$ cat src/rtl/telemetry_unpacker.sv
// Rebuilds {error_code, mpu_data_pack} frames from tagged H/L 64-bit telemetry words,
// with a valid/ready frame handshake and saturating tag-error / timeout counters.
module telemetry_unpacker #(
  parameter int unsigned TIMEOUT_CYC = 1000,
  parameter logic [3:0]  TAG_H       = 4'b0001,
  parameter logic [3:0]  TAG_L       = 4'b0010
) (
  input  logic         clk,
  input  logic         rst,
  input  logic [63:0]  word_in,
  input  logic         word_valid,
  output logic         word_ready,
  output logic         frame_valid,
  input  logic         frame_ready,
  output logic [7:0]   error_code,
  output logic [111:0] mpu_data_pack,
  output logic [7:0]   tag_err_cnt,
  output logic [7:0]   timeout_cnt,
  input  logic         cnt_clr
);

  typedef enum logic [1:0] {
    IDLE   = 2'd0,
    WAIT_L = 2'd1,
    HOLD   = 2'd2
  } state_t;

  localparam logic [15:0] TIMER_LAST = 16'(TIMEOUT_CYC - 1);

  state_t      state_r;
  state_t      next_state_s;
  logic [15:0] timer_r;
  logic [7:0]  err_r;
  logic [51:0] hi_r;

  logic        accept_s;
  logic [3:0]  tag_s;
  logic        latch_h_s;
  logic        load_frame_s;
  logic        frame_clr_s;
  logic        timer_clr_s;
  logic        timer_inc_s;
  logic        tag_err_s;
  logic        timeout_s;

  function automatic logic [7:0] sat_inc(input logic [7:0] v);
    if (v == 8'hFF) begin
      return 8'hFF;
    end else begin
      return v + 8'd1;
    end
  endfunction

  assign word_ready = (state_r != HOLD);
  assign accept_s   = word_valid & word_ready;
  assign tag_s      = word_in[63:60];

  // Next-state and event decode; an accepted word always wins over a timeout.
  always_comb begin
    next_state_s = state_r;
    latch_h_s    = 1'b0;
    load_frame_s = 1'b0;
    frame_clr_s  = 1'b0;
    timer_clr_s  = 1'b0;
    timer_inc_s  = 1'b0;
    tag_err_s    = 1'b0;
    timeout_s    = 1'b0;
    case (state_r)
      IDLE: begin
        if (accept_s) begin
          if (tag_s == TAG_H) begin
            latch_h_s    = 1'b1;
            timer_clr_s  = 1'b1;
            next_state_s = WAIT_L;
          end else begin
            tag_err_s    = 1'b1;
            next_state_s = IDLE;
          end
        end else begin
          next_state_s = IDLE;
        end
      end
      WAIT_L: begin
        if (accept_s) begin
          if (tag_s == TAG_L) begin
            load_frame_s = 1'b1;
            next_state_s = HOLD;
          end else if (tag_s == TAG_H) begin
            // A fresh H word resynchronises onto the newest half-frame.
            latch_h_s    = 1'b1;
            timer_clr_s  = 1'b1;
            tag_err_s    = 1'b1;
            next_state_s = WAIT_L;
          end else begin
            tag_err_s    = 1'b1;
            next_state_s = IDLE;
          end
        end else if (timer_r == TIMER_LAST) begin
          timeout_s    = 1'b1;
          next_state_s = IDLE;
        end else begin
          timer_inc_s  = 1'b1;
          next_state_s = WAIT_L;
        end
      end
      HOLD: begin
        if (frame_ready) begin
          frame_clr_s  = 1'b1;
          next_state_s = IDLE;
        end else begin
          next_state_s = HOLD;
        end
      end
      default: begin
        next_state_s = IDLE;
      end
    endcase
  end

  // State, H latch, WAIT_L timer and frame output registers.
  always_ff @(posedge clk) begin
    if (rst) begin
      state_r       <= IDLE;
      timer_r       <= 16'd0;
      err_r         <= 8'd0;
      hi_r          <= 52'd0;
      frame_valid   <= 1'b0;
      error_code    <= 8'd0;
      mpu_data_pack <= 112'd0;
    end else begin
      state_r <= next_state_s;
      if (timer_clr_s) begin
        timer_r <= 16'd0;
      end else if (timer_inc_s) begin
        timer_r <= timer_r + 16'd1;
      end
      if (latch_h_s) begin
        err_r <= word_in[59:52];
        hi_r  <= word_in[51:0];
      end
      if (load_frame_s) begin
        frame_valid   <= 1'b1;
        error_code    <= err_r;
        mpu_data_pack <= {hi_r, word_in[59:0]};
      end else if (frame_clr_s) begin
        frame_valid   <= 1'b0;
      end
    end
  end

  // Saturating event counters; a clear drops any same-cycle event.
  always_ff @(posedge clk) begin
    if (rst) begin
      tag_err_cnt <= 8'd0;
      timeout_cnt <= 8'd0;
    end else if (cnt_clr) begin
      tag_err_cnt <= 8'd0;
      timeout_cnt <= 8'd0;
    end else begin
      if (tag_err_s) begin
        tag_err_cnt <= sat_inc(tag_err_cnt);
      end
      if (timeout_s) begin
        timeout_cnt <= sat_inc(timeout_cnt);
      end
    end
  end

endmodule

$ cat config.mk
export PLATFORM = asap7
export DESIGN_NAME = telemetry_unpacker
export DESIGN_NICKNAME = d
export VERILOG_FILES = /design/src/rtl/telemetry_unpacker.sv
export SDC_FILE = /design/constraint.sdc
export NUM_CORES = 1
export LEC_CHECK = 0
export BUFFER_PORTS_ARGS = -buffer_cell BUFx2_ASAP7_75t_R
export CORE_MARGIN = 1
export CORE_UTILIZATION = 55
export CORNER = WC
export DETAILED_ROUTE_END_ITERATION = 6
export GPL_TIMING_DRIVEN = 1
export HOLD_SLACK_MARGIN = 5.0
export PLACE_DENSITY = 0.8
export RECOVER_POWER = 25
export SYNTH_ARGS = -nofsm -noshare
export SYNTH_HDL_FRONTEND = slang
export SYNTH_SLANG_ARGS = --single-unit
$ cat constraint.sdc
# times in ps, capacitances in fF
create_clock -name clk -period 610 [get_ports clk]
set_clock_uncertainty 5 [all_clocks]
set_input_delay 91.5 -clock clk [delete_from_list [all_inputs] [get_ports clk]]
set_output_delay 91.5 -clock clk [all_outputs]
set_load 2 [all_outputs]
# ---- Word-level counts from Yosys, hierarchy flattened
# Index checks and enable logic that the tools add are counted.
dict set report totals {
  ff_bits 215
  in_bits 69
  elab_cells 57
}
dict set report classes {
  addsub 3
  eq_ne 8
  n_mux 32
  bitwise_logic 1
  reduce_logical 4
}
# op count
set op_table {}
lappend op_table {{1-bit two-way mux} 23}
lappend op_table {{16-bit by 1-bit adder with 16-bit output, second input constant} 1}
lappend op_table {{8-bit by 1-bit adder with 8-bit output, second input constant} 2}
lappend op_table {{16-bit by 10-bit equality test with 1-bit output, second input constant} 1}
lappend op_table {{8-bit equality test, second input constant} 2}
lappend op_table {{8-bit two-way mux} 2}
lappend op_table {{2-bit two-way mux} 4}
lappend op_table {{2-bit case mux with 3 select lines} 1}
lappend op_table {{4-bit by 1-bit equality test with 1-bit output, second input constant} 1}
lappend op_table {{4-bit by 2-bit equality test with 1-bit output, second input constant} 1}
lappend op_table {{1-bit case mux with 2 select lines} 2}
lappend op_table {{2-bit OR reduction} 2}
lappend op_table {{2-bit by 1-bit equality test with 1-bit output, second input constant} 1}
lappend op_table {{2-bit equality test, second input constant} 1}
lappend op_table {{2-bit zero test} 1}
lappend op_table {{2-bit inequality test, second input constant} 1}
lappend op_table {{2-bit nonzero test} 1}
lappend op_table {{1-bit AND} 1}

# ---- Longest topological paths before layout
# Gate-level depths: netlist of the first run.
dict set report logic_depth {
  word_depth 6
  depth_mapped 8
  ltp_nobuf 5
}

# ---- Least setup slack after synthesis of the first run
# No wires, ideal clock.
dict set report synth_path {
  path_kind {register to register}
  from {reg timer_r[0]}
  to {reg timer_r[13]}
  setup_ps 28.1
  arrival_time_ps 415.4
  t_required_ps 576.9
  path_slack_ps 161.5
  stages_incl_launch_ff 7
  n_path_buf 1
  cell_sequence {DFFHQNx1 OR4x1 OR5x1 BUFx3 OR4x1 XOR2x2 AND2x2}
}
dict set report synth_via {
  elab_chain_cells 4
  elab_cells_between_ends 5
  classes_between {1 x add/sub; 1 x eq/ne; 3 x mux}
}
# item line_no
set synth_rtl {}
lappend synth_rtl {{start: declaration} 32} ;# logic [15:0] timer_r;
lappend synth_rtl {{start signal: assignment} 135} ;# timer_r <= timer_r + 16'd1;
lappend synth_rtl {{branches (longest 4 deep; another with 16-bit by 1-bit adder with 16-bit output)} --}
# Several ways; the timed one is not identified.
# A chain may end at the register's enable or synchronous reset.

# ---- Final worst setup path of the first run
dict set report layout_path {
  from {reg state_r[1]}
  to {reg hi_r[10]}
}
dict set report layout_via {
  elab_chain_cells 4
  elab_cells_between_ends 7
  classes_between {2 x eq/ne; 3 x mux; 1 x bitwise; 1 x reduce/logical}
}
# item line_no
set layout_rtl {}
lappend layout_rtl {{start: declaration} 30} ;# state_t state_r;
lappend layout_rtl {{start signal: assignment} 131} ;# state_r <= next_state_s;
lappend layout_rtl {{2-bit inequality test} 54} ;# assign word_ready = (state_r != HOLD);
lappend layout_rtl {{1-bit AND} 55} ;# assign accept_s = word_valid & word_ready;
lappend layout_rtl {{1-bit two-way mux, on equally long branches} {84, 70}}
lappend layout_rtl {{1-bit case mux with 2 select lines *} 68} ;# case (state_r)
lappend layout_rtl {{end signal: assignment} 139} ;# hi_r <= word_in[51:0];
lappend layout_rtl {{end: declaration} 34} ;# logic [51:0] hi_r;
# Mark *: on every way between the ends. The rest lies on a longest branch, timed or not.

==> flow_summary.yaml, run 1 <==
run_status:
  outcome: "completed"
floorplan:
  fp.dieArea_um2: 322
  core_um2: 249
  chipWidth_um: 17.9
  std_cell_rows: 58
  fp.dieH_um: 17.9
  ios: 207
  start_util: 0.562
cts:
  path_clk_slew_ps: 23
  cts-root-buf: "BUFx4"
  clk_latency_ps: 138
  cts_made_buffers: 26
  cts_tree: "done"
  clockBufferDepth: 3
  h-tree-depth: 1
  post-cts-setup-buffers: 0
  clkSinkCount: 215
yosys:
  yosysTopAreaCell: "DFFHQNx1"
  yosys-top-cells-area: "DFFHQNx1 (45%), OA211x2 (16%), BUFx2 (13%)"
  ys_ff_latch: 215
  synth_cells: 1115
  ys_types: 31
  yosysWarnings: 1
  seq_area_frac_synth: 0.449
  synth_ff_type: "DFFHQNx1"
  synth_area_um2: 140
  async_reset_ff_frac: 0
  synth_top_cell_area_share: 0.449
  avgSynthCellArea_um2: 0.125
  syn_nets: 1184
critical_path:
  worst-path-buf-inv: 2
  critical_path.top_delay_family: "buffers and inverters"
  critPathLaunchType: "flip-flop"
  critPathSlowestCell: "DFFHQNx1"
  rr_worst_depth: 6
  path_depth: 6
  cp_max_fo: 29
  worstSetupPathType: "reg -> reg"
  path_common_cell: "NAND2x1"
  cp_data_arrival_time_ps: 612
  critPathRequiredTime_ps: 717
  timing.reg2reg.setup_slack_ps: 106
  end_kind: "flip-flop"
  worstPathCellList: "NAND2x1, OR5x1, BUFx2, BUFx5, NAND2x1, OA211x2"
  slowest_delay_ps: 108
cells_and_area:
  area_growth_pct: 8.89
  diodes: 0
  final_core_util: 0.612
  drive_gt1_frac: 0.471
  final_cell_mix: "BUFx2 (287), DFFHQNx1 (215), OA211x2 (187), INVx1 (145), NAND2x1 (128)"
  final_nets: 1240
  fill_cells: 1230
  final_common_cell: "BUFx2"
placed_design:
  portBuffers: 206
  gp_congestion: 0.552
  dp_hpwl_mm: 1.70
  post-place-ws_ps: 91.6
timing:
  max_freq_ghz: 1.98
  fin_crit_ps: 504
  fin_tns_setup_ps: 0
  tightest_slew_ps: 239
  rsz0062_at_grt: "false"
  setup_viol: 0
  fin_ws_ps: 106
  finalCritPeriodShare: 0.827
  final_max_slew_viol_count: 0
  relSlewSlack: 0.254
  hold_violations: 0
grt:
  grt_pass1_wl_mm: 3.95
  grt_overflow: 0
  grt_max_degree: 73
  grt_usage: 0.0905
  grt_pass1_vias: 8341
power_and_ir_drop:
  p_leak_nw: 2170
  power_density_mw_per_mm2: 4200
  ir_worst_vdd_mv: 2.48
job:
  cap_violations: 0
drt:
  dr.pass1.iters: 4
  vias: 9004
  drc_errors: 0
  wl_m2_um: 944
  top_layer_used: "M5"
  via_per_inst: 6.89
  drtAntennaViolNets: 0
  first_iter_violations: 234
  finalWirelength_mm: 2.49
  wl_m3_mm: 1.13
  wl_m4_um: 294
  wire_per_inst_um: 1.91
hold_path:
  hold_path.class: "in -> reg"
  worstHoldPathCells: 4
[layout make-up]
| type | count | area [µm²] | share of cell area |
|---|---|---|---|
| flip-flops and latches | 215 | 62.7 | 0.412 |
| well taps | 116 | 3.38 | 0.0222 |
| multi-input cells | 495 | 51.3 | 0.338 |
| repair buffers | 287 | 21.3 | 0.140 |
| clock buffers | 46 | 6.82 | 0.0449 |
| inverters | 146 | 6.43 | 0.0423 |
| clock inverters | 1 | 0.0729 | 0.000479 |
[per-stage QoR]
step	area, µm²	total power, W	std cells	hold slack, ps
after global placement	141	0.000370	1197	88.6
after detailed placement	141	0.000370	1197	89.2
after CTS	152	0.000642	1306	13.1
after floorplan	140	0.000363	1115	82.9
final	152	0.000638	1306	18.2
after global routing	152	0.000654	1306	6.94
[cell families after synthesis]
logic type | synth area share
AOI/OAI and AO/OA | 0.220
xor gates and xnor gates | 0.0103
buffers and inverters | 0.183
DFF | 0.449
and+or+nand+nor | 0.137
[report_power, final]
group / leakage [nW] / switching, W / internal (W)
sequential: 541 / 0.00000199 / 0.000333
combinational: 1500 / 0.0000137 / 0.0000135
clock: 125 / 0.000112 / 0.000162
[synthesized netlist by cell type (all sizes together), types with 6 or more instances]
cell type,count
OR4,10
NAND2,128
OR2,8
OA211,187
XOR2,7
BUF,259
OR3,22
OAI21,11
DFFHQN,215
OA21,6
AO21,61
AND3,8
AND2,12
INV,146
NOR2,14
[registers in the layout, summed over array words and instances (netlist names)]
name and cells:
timer_r 16, tag_err_cnt 8, frame_valid 1, error_code 8
state_r 2, err_r 8, mpu_data_pack 112, timeout_cnt 8
hi_r 52
[worst paths after layout]
check / startpoint / end
worst max-delay path: state_r[1] / hi_r[10]
worst min register to register: tag_err_cnt[7] / tag_err_cnt[7]
worst max register to register: state_r[1] / hi_r[10]
worst min-delay path: frame_ready / state_r[1]
[what timing repair did]
item	in CTS	in global routing
setup endpoints to repair	0	0
gates resized for setup	0	0
endpoints found under the hold margin	125	0
hold buffers	62	0
[routing by layer]
layer,track usage,vias up
M7,0,-
M6,0,0
M5,0.0293,0
M4,0.0330,137
M3,0.172,577
M2,0.211,4674
M1,-,3616
[worst min-delay path: cells and delay by family]
family                 cells  cell delay [ps]
AOI/OAI and AO/OA          1               34
buffers and inverters      2               45
and+or+nand+nor            1               12
(Power assumes the default switching activity.)
==> run 2: changes to the inputs <==
ABC_AREA = 1   (was not set)
PLACE_DENSITY = 0.81   (was 0.8)
clock period = 465 ps   (was 610 ps; I/O delays follow)
==> flow_summary.yaml, run 2 <==
cells_and_area:
  final_core_util: 0.697
  diodes: 0
  design_area_um2: 167
  largest_reg_flops: 112
  drive_gt1_frac: 0.574
  final_nets: 1447
  reg_top3: "mpu_data_pack (112), hi_r (52), timer_r (16)"
  regMostFlops: "mpu_data_pack"
  final_common_cell: "OA21x2"
  area_growth_pct: 24.9
  final_cell_mix: "OA21x2 (360), BUFx2 (346), INVx1 (226), DFFHQNx1 (215), NAND2x1 (43)"
grt:
  grt_overflow: 0
  grt_max_degree: 39
  grt_usage: 0.105
  grt_pass1_wl_mm: 4.37
  grt_pass1_vias: 9419
placed_design:
  dpl_cell_area_um2: 151
  dp_hpwl_mm: 1.83
  portBuffers: 206
  gp_congestion: 0.553
floorplan:
  fp.dieArea_um2: 309
  start_util: 0.559
  chipWidth_um: 17.6
  fp.dieH_um: 17.6
  core_um2: 239
  ios: 207
  std_cell_rows: 57
yosys:
  synth_cells: 1051
  synth_ff_type: "DFFHQNx1"
  async_reset_ff_frac: 0
  avgSynthCellArea_um2: 0.127
  synth-adder-area-share: 0
  synthXorXnorAreaFrac: 0.0156
  yosysMostFrequentCell: "OA21x2"
  seq_area_frac_synth: 0.469
  ys_types: 24
  synthSimpleGateAreaFrac: 0.0749
  synth_comb_area_leader: "compound AO/OA/AOI/OAI gates"
  ys_ff_latch: 215
  yosysWarnings: 1
  yosysTopAreaCell: "DFFHQNx1"
  yosys-top-cells-area: "DFFHQNx1 (47%), OA21x2 (27%), INVx1 (7.5%)"
  synth_area_um2: 134
  synth_top_cell_area_share: 0.469
  synth_compound_area_frac: 0.330
  synthTopCellsByCount: "OA21x2 (360), INVx1 (229), DFFHQNx1 (215)"
  syn_nets: 1120
timing:
  setup_viol: 0
  fin_tns_setup_ps: 0
  hold_violations: 0
  finalCritPeriodShare: 0.959
  max_freq_ghz: 2.24
  final_max_slew_viol_count: 0
  fin_hold_ws_ps: 15.7
  rsz0062_at_grt: "false"
  relSlewSlack: 0.427
  fin_crit_ps: 446
  tightest_slew_ps: 183
cts:
  post-cts-setup-buffers: 0
  cts-root-buf: "BUFx4"
  cts_made_buffers: 26
  clkSinkCount: 215
  h-tree-depth: 1
  clockBufferDepth: 3
  clk_latency_ps: 139
  path_clk_slew_ps: 23
  cts_tree: "done"
power_and_ir_drop:
  p_leak_nw: 2570
  power_density_mw_per_mm2: 5080
  clockPowerShare: 0.425
  comb_power_share: 0.059
  p_sw_w: 0.000171
  intPower_w: 0.000675
  ir_worst_vdd_mv: 3.46
  p_seq_frac: 0.516
  swShare: 0.202
  finalPower_w: 0.000848
drt:
  wire_per_inst_um: 1.78
  finalWirelength_mm: 2.69
  drtAntennaViolNets: 0
  via_per_inst: 6.50
  wl_m3_mm: 1.25
  drc_errors: 0
  top_layer_used: "M5"
  wl_m2_mm: 1.03
  first_iter_violations: 177
  wl_m4_um: 270
  dr.pass1.iters: 4
  vias: 9819
critical_path:
  critPathLaunchType: "flip-flop"
  worstSetupPathType: "reg -> reg"
  end_kind: "flip-flop"
  cp_data_arrival_time_ps: 554
  timing.reg2reg.setup_slack_ps: 19
  cp_max_fo: 37
  critPathRequiredTime_ps: 574
job:
  cap_violations: 0
run_status:
  outcome: "completed"
hold_path:
  hold_path.class: "in -> reg"
-- run 2: cell types whose count changed after synthesis, moves of 6 or more --
cell / delta
OA21x2: +354
OAI21x1: +8
OR2x2: -8
NAND2x1: -85
NOR2x1: +12
INVx1: +83
BUFx2: -191
AOI21x1: +36
OR4x1: -9
OA211x2: -187
OR3x1: -20
XOR2x2: +6
AO21x1: -54
-- run 2: cells by family (layout without fill, tap and decap cells) --
group / after synthesis / after routing
buffers and inverters: 293 / 639
flip-flops: 215 / 215
AND/OR/NAND/NOR: 105 / 105
XOR/XNOR: 13 / 13
AO/OA/AOI/OAI: 425 / 425
-- run 2: timing repair --
action,4_1_cts,5_1_grt
hold buffers,128,0
resized for setup,0,2
endpoints found under the hold margin,123,0
setup endpoints to repair,0,10
-- run 2: worst paths after layout --
kind / start / endpoint / cells past startpoint
max: state_r[0] / mpu_data_pack[79] / 8
min: word_in[42] / mpu_data_pack[42] / 4
max reg2reg: state_r[0] / mpu_data_pack[79] / 8
min reg2reg: hi_r[2] / mpu_data_pack[62] / 2
-- run 2: metal layers --
metal / global-route usage / vias up
M1: - / 3982
M2: 0.242 / 5181
M3: 0.210 / 519
M4: 0.0305 / 137
M5: 0.0312 / 0
M6: 0 / 0
M7: 0 / -
-- run 2: area by class of cell --
cell class,count,area (µm²)
Sequential cell,215,62.7
Timing Repair Buffer,359,27.3
Tap cell,114,3.32
Inverter,233,10.4
Clock buffer,47,6.93
Fill cell,1117,72.4
Multi-Input combinational cell,543,56.3
-- run 2: worst max-delay path: stages (launching register included) --
cell and delay [ps]:
DFFHQNx1 94, INVx2 28, NAND2x1 24, NOR2x1 21, NAND2x1 22, NOR2x1 41
BUFx4 89, OA21x2 54, OA21x2 31
-- run 2: power groups by stage --
stage                     registers, W  logic (W)  clock network, W
after global routing          0.000437  0.0000523          0.000379
after floorplan               0.000452  0.0000226                 0
after CTS                     0.000438  0.0000498          0.000364
after global placement        0.000452  0.0000358                 0
after detailed placement      0.000452  0.0000358                 0
final                         0.000438  0.0000501          0.000361
-- run 2: metrics by stage --
step                      setup WS, ps  instances
after floorplan                   46.5       1051
final                             19.3       1511
after global routing              4.53       1511
after detailed placement          17.3       1336
after global placement            21.5       1336
after CTS                         18.9       1511
==> run 3: changes to the inputs <==
ABC_AREA = not set   (was 1)
BUFFER_PORTS_ARGS = not set   (was -buffer_cell BUFx2_ASAP7_75t_R)
DONT_BUFFER_PORTS = 1   (was not set)
PLACE_DENSITY = 0.73   (was 0.81)
==> flow_summary.yaml, run 3 (synthesized netlist as in run 1, its figures left out) <==
cells_and_area:
  final_cell_mix: "BUFx2 (304), DFFHQNx1 (215), OA211x2 (187), INVx1 (145), NAND2x1 (128)"
  largest_reg_flops: 112
  final_nets: 1258
  regMostFlops: "mpu_data_pack"
  reg_top3: "mpu_data_pack (112), hi_r (52), timer_r (16)"
  design_area_um2: 153
  area_growth_pct: 9.92
  diodes: 0
  fill_cells: 1106
  final_common_cell: "BUFx2"
  drive_gt1_frac: 0.479
placed_design:
  portBuffers: 0
  dpl_cell_area_um2: 126
  gp_congestion: 0.548
  dp_hpwl_mm: 1.65
  post-place-ws_ps: 36.7
cts:
  path_clk_slew_ps: 24
  h-tree-depth: 1
  clkSinkCount: 215
  cts_made_buffers: 27
  cts.repair.resized: 0
  clockBufferDepth: 3
  cts_tree: "done"
  clk_latency_ps: 143
  cts-root-buf: "BUFx4"
run_status:
  outcome: "finished with violations"
  violations: "setup timing"
critical_path:
  slowest_delay_ps: 101
  worstSetupPathType: "reg -> reg"
  cp_max_fo: 31
  timing.reg2reg.setup_slack_ps: -7
  rr_worst_depth: 6
  critPathSlowestCell: "BUFx2"
  reg2reg_from: "state_r[1]"
  critPathLaunchType: "flip-flop"
  worstPathCellList: "BUFx2, AND5x2, BUFx2, AO21x1, OA211x2, BUFx2"
  rr_endpoint: "mpu_data_pack[9]"
  cp_data_arrival_time_ps: 582
  critPathRequiredTime_ps: 576
  path_common_cell: "BUFx2"
  end_kind: "flip-flop"
drt:
  dr.pass1.iters: 4
  vias: 9286
  finalWirelength_mm: 2.80
  first_iter_violations: 263
  wire_per_inst_um: 2.12
  via_per_inst: 7.01
  drc_errors: 0
  drtAntennaViolNets: 0
power_and_ir_drop:
  clockPowerShare: 0.425
  comb_power_share: 0.053
  finalPower_w: 0.000842
  p_sw_w: 0.000171
  intPower_w: 0.000669
  p_seq_frac: 0.522
  swShare: 0.203
  power_density_mw_per_mm2: 5490
  p_leak_nw: 2130
  ir_worst_vdd_mv: 3.28
job:
  cap_violations: 0
timing:
  final_max_slew_viol_count: 0
  max_freq_ghz: 2.12
  relSlewSlack: 0.403
  fin_ws_ps: -6.51
  finalCritPeriodShare: 1.01
  hold_violations: 0
  rsz0062_at_grt: "true"
  fin_crit_ps: 472
  setup_viol: 4
  tightest_slew_ps: 191
grt:
  grt_pass1_wl_mm: 4.15
  grt_max_degree: 92
  grt_pass1_vias: 8359
  grt_usage: 0.0965
  grt_overflow: 0
floorplan:
  fp.dieArea_um2: 322
  std_cell_rows: 58
  fp.dieH_um: 17.9
  ios: 207
  chipWidth_um: 17.9
  core_um2: 249
  start_util: 0.562
hold_path:
  hold_path.class: "in -> reg"
  min_from: "word_valid"
  worstHoldPathCells: 3
  hold-path-endpoint: "mpu_data_pack[23]"
[run 3: changes by cell type in the layout (fill, tap and decap cells not counted), sizes merged, moves of 54 or more]
cell | before | now
OA211 | 0 | 187
AO21 | 7 | 61
INV | 233 | 147
OA21 | 360 | 6
BUF | 406 | 351
NAND2 | 44 | 128
[run 3: critical path: cells and delay by family, from the launching register on]
family | cells | cell delay, ps
buf+inv | 3 | 171
flops | 1 | 95
compound gates | 2 | 94
simple gates | 1 | 61
[run 3: routing by layer]
metal / wire length [µm] / global-route usage / share of wire
M2: 1010 / 0.220 / 0.36
M3: 1280 / 0.185 / 0.46
M4: 367 / 0.0425 / 0.13
M5: 140 / 0.0270 / 0.050
M6: 0 / 0 / 0
M7: 0 / 0 / 0
[run 3: timing repair]
| action | CTS | global route |
|---|---|---|
| hold endpoints to repair | 144 | 70 |
| endpoints found under the setup margin | 0 | 41 |
| hold buffers | 211 | 66 |
| setup buffers | 0 | 0 |
[run 3: metrics by stage]
| step | TNS (ps) | std cells | hold WS [ps] | utilization |
|---|---|---|---|---|
| 2_1_floorplan | 0 | 1115 | 82.9 | - |
| 3_3_place_gp | 0 | 999 | 89.4 | 0.509 |
| 3_5_place_dp | 0 | 999 | 89.6 | 0.509 |
| 4_1_cts | 0 | 1258 | -54.2 | 0.598 |
| 5_1_grt | -252 | 1324 | 3.47 | 0.617 |
| 6_report | -17.0 | 1324 | 14.3 | 0.617 |
[run 3: worst max path at each step]
stage | startpoint | endpoint | slack (ps) | cells after the start
floorplan | timer_r[0] | timer_r[13] | 16 | 6
global placement | state_r[1] | mpu_data_pack[8] | 37 | 5
detailed placement | state_r[1] | mpu_data_pack[5] | 37 | 5
CTS | state_r[1] | mpu_data_pack[2] | 6 | 6
global route | state_r[1] | mpu_data_pack[9] | -16 | 6
finish | state_r[1] | mpu_data_pack[9] | -7 | 6
[run 3: power groups by stage]
stage	logic (W)	registers, W	clock network, W
final	0.0000449	0.000439	0.000358
after global routing	0.0000471	0.000439	0.000375
after CTS	0.0000357	0.000439	0.000361
after detailed placement	0.0000176	0.000454	0
after global placement	0.0000175	0.000454	0
after floorplan	0.0000223	0.000454	0
[run 3: cell type report]
| cell class | instances | area (µm²) | area share |
|---|---|---|---|
| repair buffers | 304 | 22.8 | 0.149 |
| multi-input cells | 495 | 51.3 | 0.334 |
| well taps | 116 | 3.38 | 0.0220 |
| clock inverters | 1 | 0.0729 | 0.000475 |
| inverters | 146 | 6.43 | 0.0419 |
| clock buffers | 47 | 6.77 | 0.0441 |
| flip-flops and latches | 215 | 62.7 | 0.408 |
